==> src/rtl/btn_conditioner.sv <==
// Push-button conditioner: synchronises and debounces a raw pad, then derives
// press/release pulses and a press pulse train with auto-repeat while held.
module btn_conditioner #(
  parameter int SYNC_STAGES     = 2,
  parameter int DEBOUNCE_CYCLES = 250000,
  parameter int REPEAT_DELAY    = 12500000,
  parameter int REPEAT_PERIOD   = 2500000
) (
  input  logic       CLK_25MHZ,
  input  logic       RESET_N,
  input  logic       BTN_RAW,
  output logic       BTN,
  output logic       PRESS,
  output logic       RELEASE,
  output logic       REPEAT,
  output logic [1:0] o_dbg_state
);

  localparam int DW   = (DEBOUNCE_CYCLES > 1) ? $clog2(DEBOUNCE_CYCLES) : 1;
  localparam int RMAX = (REPEAT_DELAY > REPEAT_PERIOD) ? REPEAT_DELAY : REPEAT_PERIOD;
  localparam int RW   = (RMAX > 1) ? $clog2(RMAX) : 1;

  typedef enum logic [1:0] {
    ST_IDLE  = 2'd0,
    ST_DELAY = 2'd1,
    ST_RPT   = 2'd2
  } state_t;

  logic [SYNC_STAGES-1:0] r_sync;
  logic                   w_s;
  logic [DW-1:0]          r_dcnt;
  logic                   r_btn;
  logic                   r_press;
  logic                   r_release;
  logic                   r_repeat;
  logic                   w_accept;
  logic                   w_press;
  logic                   w_release;
  state_t                 r_state;
  state_t                 w_state_next;
  logic [RW-1:0]          r_rcnt;
  logic [RW-1:0]          w_rcnt_next;
  logic                   w_repeat_next;

  assign w_s = r_sync[SYNC_STAGES-1];

  always_ff @(posedge CLK_25MHZ or negedge RESET_N) begin
    if (!RESET_N) begin
      r_sync <= '0;
    end else begin
      r_sync <= {r_sync[SYNC_STAGES-2:0], BTN_RAW};
    end
  end

  // A level is accepted on the sample that completes DEBOUNCE_CYCLES disagreements in a row.
  assign w_accept  = (w_s != r_btn) && (r_dcnt == DW'(DEBOUNCE_CYCLES - 1));
  assign w_press   = w_accept && w_s;
  assign w_release = w_accept && !w_s;

  always_ff @(posedge CLK_25MHZ or negedge RESET_N) begin
    if (!RESET_N) begin
      r_dcnt    <= '0;
      r_btn     <= 1'b0;
      r_press   <= 1'b0;
      r_release <= 1'b0;
    end else begin
      r_press   <= w_press;
      r_release <= w_release;
      if (w_s == r_btn) begin
        r_dcnt <= '0;
      end else if (w_accept) begin
        r_btn  <= w_s;
        r_dcnt <= '0;
      end else begin
        r_dcnt <= r_dcnt + DW'(1);
      end
    end
  end

  always_ff @(posedge CLK_25MHZ or negedge RESET_N) begin
    if (!RESET_N) begin
      r_state  <= ST_IDLE;
      r_rcnt   <= '0;
      r_repeat <= 1'b0;
    end else begin
      r_state  <= w_state_next;
      r_rcnt   <= w_rcnt_next;
      r_repeat <= w_repeat_next;
    end
  end

  // The FSM reacts to the unregistered edge events so REPEAT lines up with PRESS.
  always_comb begin
    w_state_next  = r_state;
    w_rcnt_next   = r_rcnt;
    w_repeat_next = 1'b0;
    case (r_state)
      ST_IDLE: begin
        if (w_press) begin
          w_repeat_next = 1'b1;
          w_state_next  = ST_DELAY;
          w_rcnt_next   = '0;
        end
      end
      ST_DELAY: begin
        if (w_release) begin
          w_state_next = ST_IDLE;
          w_rcnt_next  = '0;
        end else if (r_rcnt == RW'(REPEAT_DELAY - 1)) begin
          w_repeat_next = 1'b1;
          w_state_next  = ST_RPT;
          w_rcnt_next   = '0;
        end else begin
          w_rcnt_next = r_rcnt + RW'(1);
        end
      end
      ST_RPT: begin
        if (w_release) begin
          w_state_next = ST_IDLE;
          w_rcnt_next  = '0;
        end else if (r_rcnt == RW'(REPEAT_PERIOD - 1)) begin
          w_repeat_next = 1'b1;
          w_rcnt_next   = '0;
        end else begin
          w_rcnt_next = r_rcnt + RW'(1);
        end
      end
      default: begin
        w_state_next = ST_IDLE;
        w_rcnt_next  = '0;
      end
    endcase
  end

  assign BTN         = r_btn;
  assign PRESS       = r_press;
  assign RELEASE     = r_release;
  assign REPEAT      = r_repeat;
  assign o_dbg_state = r_state;

endmodule

==> config.mk <==
export PLATFORM = ihp-sg13g2
export DESIGN_NAME = btn_conditioner
export DESIGN_NICKNAME = d
export VERILOG_FILES = /design/src/rtl/btn_conditioner.sv
export SDC_FILE = /design/constraint.sdc
export NUM_CORES = 1
export LEC_CHECK = 0
export BUFFER_PORTS_ARGS = -buffer_cell sg13g2_buf_2
export CAP_MARGIN = 20
export CORE_UTILIZATION = 56
export DETAILED_ROUTE_END_ITERATION = 10
export PLACE_DENSITY = 0.76
export SETUP_SLACK_MARGIN = 0.4
export SYNTH_ARGS = -nofsm -noshare
export SYNTH_HDL_FRONTEND = slang
export SYNTH_SLANG_ARGS = --single-unit
==> constraint.sdc <==
create_clock -name CLK_25MHZ -period 1.5 [get_ports CLK_25MHZ]
set_clock_uncertainty 0.2 [all_clocks]
set_input_delay 0.075 -clock CLK_25MHZ [delete_from_list [all_inputs] [get_ports CLK_25MHZ]]
set_output_delay 0.075 -clock CLK_25MHZ [all_outputs]
set_load 0.01 [all_outputs]
* Word-level counts from Yosys, hierarchy flattened *
Cells that the tools add are included.
W data, S select, Z words.

cells by class
  equality and inequality tests = 10
  bitwise logic cells = 1
  reductions and logical operators = 7
  $add $sub $neg = 2
  multiplexer cells = 19

operator list
  cell                     count
  $mux W24                 5
  $pmux W24 S3             1
  $mux W18                 2
  $add A24 B1 Y24 const B  1
  $eq A24 B22 Y1 const B   1
  $eq A24 B24 Y1 const B   1
  $add A18 B1 Y18 const B  1
  $eq A18 B18 Y1 const B   1
  $mux W2                  4
  $pmux W2 S3              1
  $mux W1                  5
  $ne A2 B2 Y1 const B     2
  $logic_and A1 B1 Y1      3
  $ne A3 B3 Y1 const B     1
  $pmux W1 S3              1
  $reduce_and A3 Y1        1
  $eq A2 B1 Y1 const B     1
  $eq A2 B2 Y1 const B     1
  $logic_not A2 Y1         1
  $reduce_and A2 Y1        1
  $eq A1 B1 Y1             1
  $logic_not A1 Y1         1
  $ne A1 B1 Y1             1
  $not A1 Y1               1

storage, ports and cells
  bits of input ports = 3
  output and inout port bits = 6
  logic and storage cells = 47
  register bits after elaboration = 50

* Longest topological paths before layout *
  word-level depth = 5
  mapped depth = 7
  gate-level depth less buffers = 5

* Worst setup path after synthesis *
No wires, ideal clock.

  path kind = register to register
  start point = reg r_dcnt[0]
  end point = reg r_rcnt[7]
  required time = 1.178 ns
  path buffers = 1
  setup slack = -0.187 ns
  stages on the path, launching flop included = 7
  clock period less this slack = 1.687 ns
  arrival time = 1.365 ns
  library setup time = 0.122 ns
  cell sequence = dfrbpq_1 -> nand4_1 -> or4_1 -> nor4_2 -> buf_8 -> nor4_1 -> mux2_1

between the ends
  word-level cells in the longest chain between the ends = 5
  elaborated cells between the ends (all ways) = 8
  those cells by class = 2 x eq/ne; 3 x mux; 3 x reduce/logical

RTL lines
  item                         line      RTL
  start, declared              31        logic [DW-1:0] r_dcnt;
  start signal, assigned       75        r_dcnt <= r_dcnt + DW'(1);
  $eq A18 B18 Y1 *             56        assign w_accept = (w_s != r_btn) && (r_dcnt == DW'(DEBOUNCE_CYCLES - 1));
  $logic_and A1 B1 Y1 *        56
  $logic_and A1 B1 Y1          58        assign w_release = w_accept && !w_s;
  $mux W24 (on tied branches)  118, 106
  $pmux W24 S3                 97        case (r_state)
  end signal, assigned         87        r_rcnt <= w_rcnt_next;
  end, declared                41        logic [RW-1:0] r_rcnt;

Mark *: on every way between the ends. The rest lies on a longest branch, timed or not.
A chain may end at the register's enable or synchronous reset.

* Worst setup path after layout *
  start point = reg r_dcnt[0]
  end point = reg r_rcnt[12]

The elaborated chain is that of the path after synthesis.

==> results.rst <==
.. list-table::
   :header-rows: 1

   * - Metric
     - Value
   * - CTS H-tree lvls
     - 3
   * - Layout Nets
     - 478
   * - Routed wirelength normalized by instance count
     - approximately 25 um
   * - Area delta synth->final
     - 29.9%
   * - Worst Setup EP
     - r_rcnt[12]$_DFFE_PN0P_
   * - Hold Fails Final Rpt
     - 0
   * - Inserted tap cell count
     - 0
   * - Global routing usage summed across all routing layers
     - 0.0884
   * - Maximum capacitance violations
     - 0
   * - Avg Inst Size Synth
     - 15.4 um2
   * - Clock-pin slew reported for the worst setup and hold paths after clock tree synthesis
     - 50 ps
   * - Cell count after placement
     - 434
   * - Critical path depth
     - 8
   * - Power per standard cell area
     - between 300 and 400 nW/um2
   * - Total of fill cells in the finished design
     - 380
   * - Yosys warnings
     - 1
   * - Number of buffer and inverter instances along the worst setup path
     - 3
   * - Destination of the worst register-to-register timing path
     - r_rcnt[12]$_DFFE_PN0P_
   * - Ratio of final minimum period to clock period
     - 1.06
   * - Chip width
     - 134 um
   * - Worst hold path type
     - register to register
   * - Total Die Area
     - about 18000 um2
   * - Metal3 Resource Use GR
     - 0.131
   * - Launching instance or port of the critical path
     - r_dcnt[0]$_DFF_PN0_
   * - Area of combinational cells with multiple inputs
     - 3180 um2
   * - Achievable Freq
     - between 600 and 700 MHz
   * - Data required time at the worst endpoint
     - around 1400 ps
   * - Total number of vias
     - roughly 3.2k
   * - Vias in the first global route
     - 3087
   * - Initial cell density of the core
     - 0.592
   * - Metal2 track utilization from global routing
     - 0.231
   * - Router iterations before antenna repair
     - 5
   * - Relative slew slack
     - 0.881
   * - Pins Over Slew Limit
     - 0
   * - Static leakage power
     - between 150 and 200 nW
   * - Count of distinct cell types in the synthesized netlist
     - 27
   * - Largest net degree at the start of global routing
     - 9
   * - Number of antenna-violating nets in the routed design
     - 0
   * - Area of the mapped netlist
     - around 5500 um2
   * - Worst Path Arrival
     - roughly 1500 ps
   * - Final HPWL DP
     - between 7 and 8 mm
   * - Worst setup margin
     - -96.8 ps
   * - Worst r2r path cells
     - 8
   * - Detailed router's first-iteration violation count
     - 327
   * - Cell row count
     - 25
   * - RSZ-0062 raised after global routing
     - yes
   * - Peak ir drop on the vdd network
     - approximately 2.8 mV
   * - Internal reg-to-reg setup slack
     - -100 ps
   * - Antenna diode instance count
     - 0
   * - Portion of the post-synthesis area used by sequential elements
     - 0.443
   * - Share of post-route cells with drive strength above 1
     - 0.271
   * - Setup Slack @ Placement
     - -80.4 ps
   * - Total negative slack
     - -2230 ps
   * - Slew @ Worst Pin
     - 298 ps
   * - CP max stage cell
     - sg13g2_or4_1
   * - Worst Setup End Kind
     - register
   * - Startpoint of the worst register-to-register path
     - r_dcnt[0]$_DFF_PN0_
   * - Sum of overflow across all layers after global routing
     - 0
   * - I/O Buffers
     - 8
   * - Number of max-fanout violations in the final report
     - 0
   * - Maximum fanout along the worst path
     - 8
   * - Overall power
     - 2.40 mW
   * - Initial antenna violation count
     - 0
   * - Worst Path Class, Setup
     - register to register
   * - Total of endpoints with negative setup slack in the final report
     - 34
   * - Highest-count cells in the layout ignoring fill and taps
     - 77 x sg13g2_buf_1, 43 x sg13g2_dfrbpq_1, 33 x sg13g2_inv_1
   * - Most common library cell in the layout ignoring fill and taps
     - sg13g2_buf_1
   * - Final weighted congestion of routability-driven global placement
     - about 0.44
   * - Final min period
     - 1600 ps
   * - Clock sink count
     - 50
   * - Clock root buffer master
     - sg13g2_buf_4
   * - Vias per Instance
     - around 6.7
   * - Violations in the final reports
     - negative setup slack
   * - Seq cells post-synth
     - 50
   * - Final Instance Count excl. Fillers
     - 480
   * - Cts bufs inserted
     - 9
   * - Status
     - complete, but fails checks
   * - Slowest cell delay on critical path
     - 210 ps
   * - Skew-Pair Late Insertion Delay
     - roughly 240 ps
   * - Type of origin of the critical path
     - register
   * - CTS tree
     - built
   * - Global-route Metal4 utilization
     - 0.00391
   * - Top Family by Delay on Critical Path
     - simple AND/OR/NAND/NOR gates
   * - Chip height
     - between 100 and 150 um
   * - Total I/O pin count
     - 9
   * - Number of design rule violations left after detail routing
     - 0
   * - Drt total wl
     - between 10 and 15 mm
   * - Hold path startpoint
     - r_sync[0]$_DFF_PN0_
   * - Cells after synthesis
     - about 360
   * - Maximum buffer depth of the clock tree
     - 2
   * - Core footprint
     - 9340 um2
   * - Critical-path cell list
     - nand4_1 > buf_2 > or4_1 > nor4_2 > buf_8 > buf_16 > nor3_1 > mux2_1
   * - Nets in the synthesized netlist
     - approximately 360
   * - Global-route wire length before repair
     - 18.5 mm
   * - Layer carrying the most global-route usage
     - Metal2
   * - Storage element area
     - ~2500 um2
-- layer usage --
layer   wire length [um]  vias to the layer above
Metal1                 -                     1569
Metal2              6180                     1493
Metal3              4930                      137
Metal5                 0                        -
Metal4               805                        0
-- power breakdown --
part	switching, mW	internal (mW)
registers	0.00301	1.80
logic	0.0360	0.0184
clock network	0.302	0.241
total	0.341	2.06
-- flip-flops by register name, summed over array words and instances (netlist names) --
| signal | flops |
|---|---|
| RELEASE | 1 |
| r_sync | 2 |
| PRESS | 1 |
| BTN | 1 |
| REPEAT | 1 |
| r_rcnt | 24 |
| o_dbg_state | 2 |
| r_dcnt | 18 |
-- logic make-up after synthesis --
| family | synth area share |
|---|---|
| multiplexers | 0.0623 |
| AND/OR/NAND/NOR | 0.314 |
| flip-flops | 0.443 |
| XOR/XNOR | 0.0446 |
| buffers and inverters | 0.0627 |
| AO/OA/AOI/OAI | 0.0735 |
-- how the worst min path moves through the flow --
| stage | to | depth (start not counted) |
|---|---|---|
| global route | r_sync[1]$_DFF_PN0_ | 0 |
| global placement | r_sync[0]$_DFF_PN0_ | 1 |
| CTS | r_sync[1]$_DFF_PN0_ | 0 |
| detailed placement | r_sync[0]$_DFF_PN0_ | 1 |
| floorplan | r_sync[0]$_DFF_PN0_ | 0 |
| finish | r_sync[1]$_DFF_PN0_ | 0 |
-- metrics by stage --
| stage | area, um2 | utilization | hold slack [ps] |
|---|---|---|---|
| finish | 7180 | 0.769 | 10.9 |
| global route | 7180 | 0.769 | 25.1 |
| CTS | 6830 | 0.730 | 16.2 |
| detailed placement | 6250 | 0.669 | -33.6 |
| global placement | 6250 | 0.669 | -33.4 |
| floorplan | 5640 | - | -92.8 |
-- final cells by class --
cell class	instances	share of cell area
inverter	27	0.0205
clock inverter	6	0.00455
multi-input combinational	263	0.443
clock buffer	10	0.0192
timing repair buffer	124	0.170
sequential	50	0.343
-- cell usage after synthesis --
cell type        count  area (um2)
sg13g2_nand4_1      25         272
sg13g2_and4_1        7         102
sg13g2_or4_1         3        43.5
sg13g2_or2_1         3        27.2
sg13g2_dfrbpq_1     50        2450
sg13g2_buf_2         2        18.1
sg13g2_nor4_2        1        21.8
sg13g2_nor4_1       21         229
sg13g2_buf_8         4        94.3
sg13g2_nand3_1      20         181
sg13g2_buf_1        12        87.1
sg13g2_a21oi_1      30         272
sg13g2_or4_2         1        16.3
sg13g2_a221oi_1      1        14.5
sg13g2_nor2b_1       8        72.6
sg13g2_nand2_1      17         123
sg13g2_and2_1        4        36.3
sg13g2_nor3_1       32         290
sg13g2_nand2b_1      5        45.4
sg13g2_mux2_1       19         345
sg13g2_xnor2_1       6        87.1
sg13g2_a22oi_1       1        10.8
sg13g2_inv_1        27         147
sg13g2_nor2_1       38         276
sg13g2_a21o_1        5        63.5
sg13g2_xor2_1       11         160
sg13g2_o21ai_1       5        45.4
-- repair_timing --
item | CTS | global route
setup buffers | 18 | 10
resized for setup | 38 | 41
hold endpoints to repair | 3 | 0
setup endpoints to repair | 48 | 48
hold buffers | 2 | 0
pin swaps | 30 | 20
cloned | 0 | 0
No activity file was read; power rests on OpenSTA's default activity.
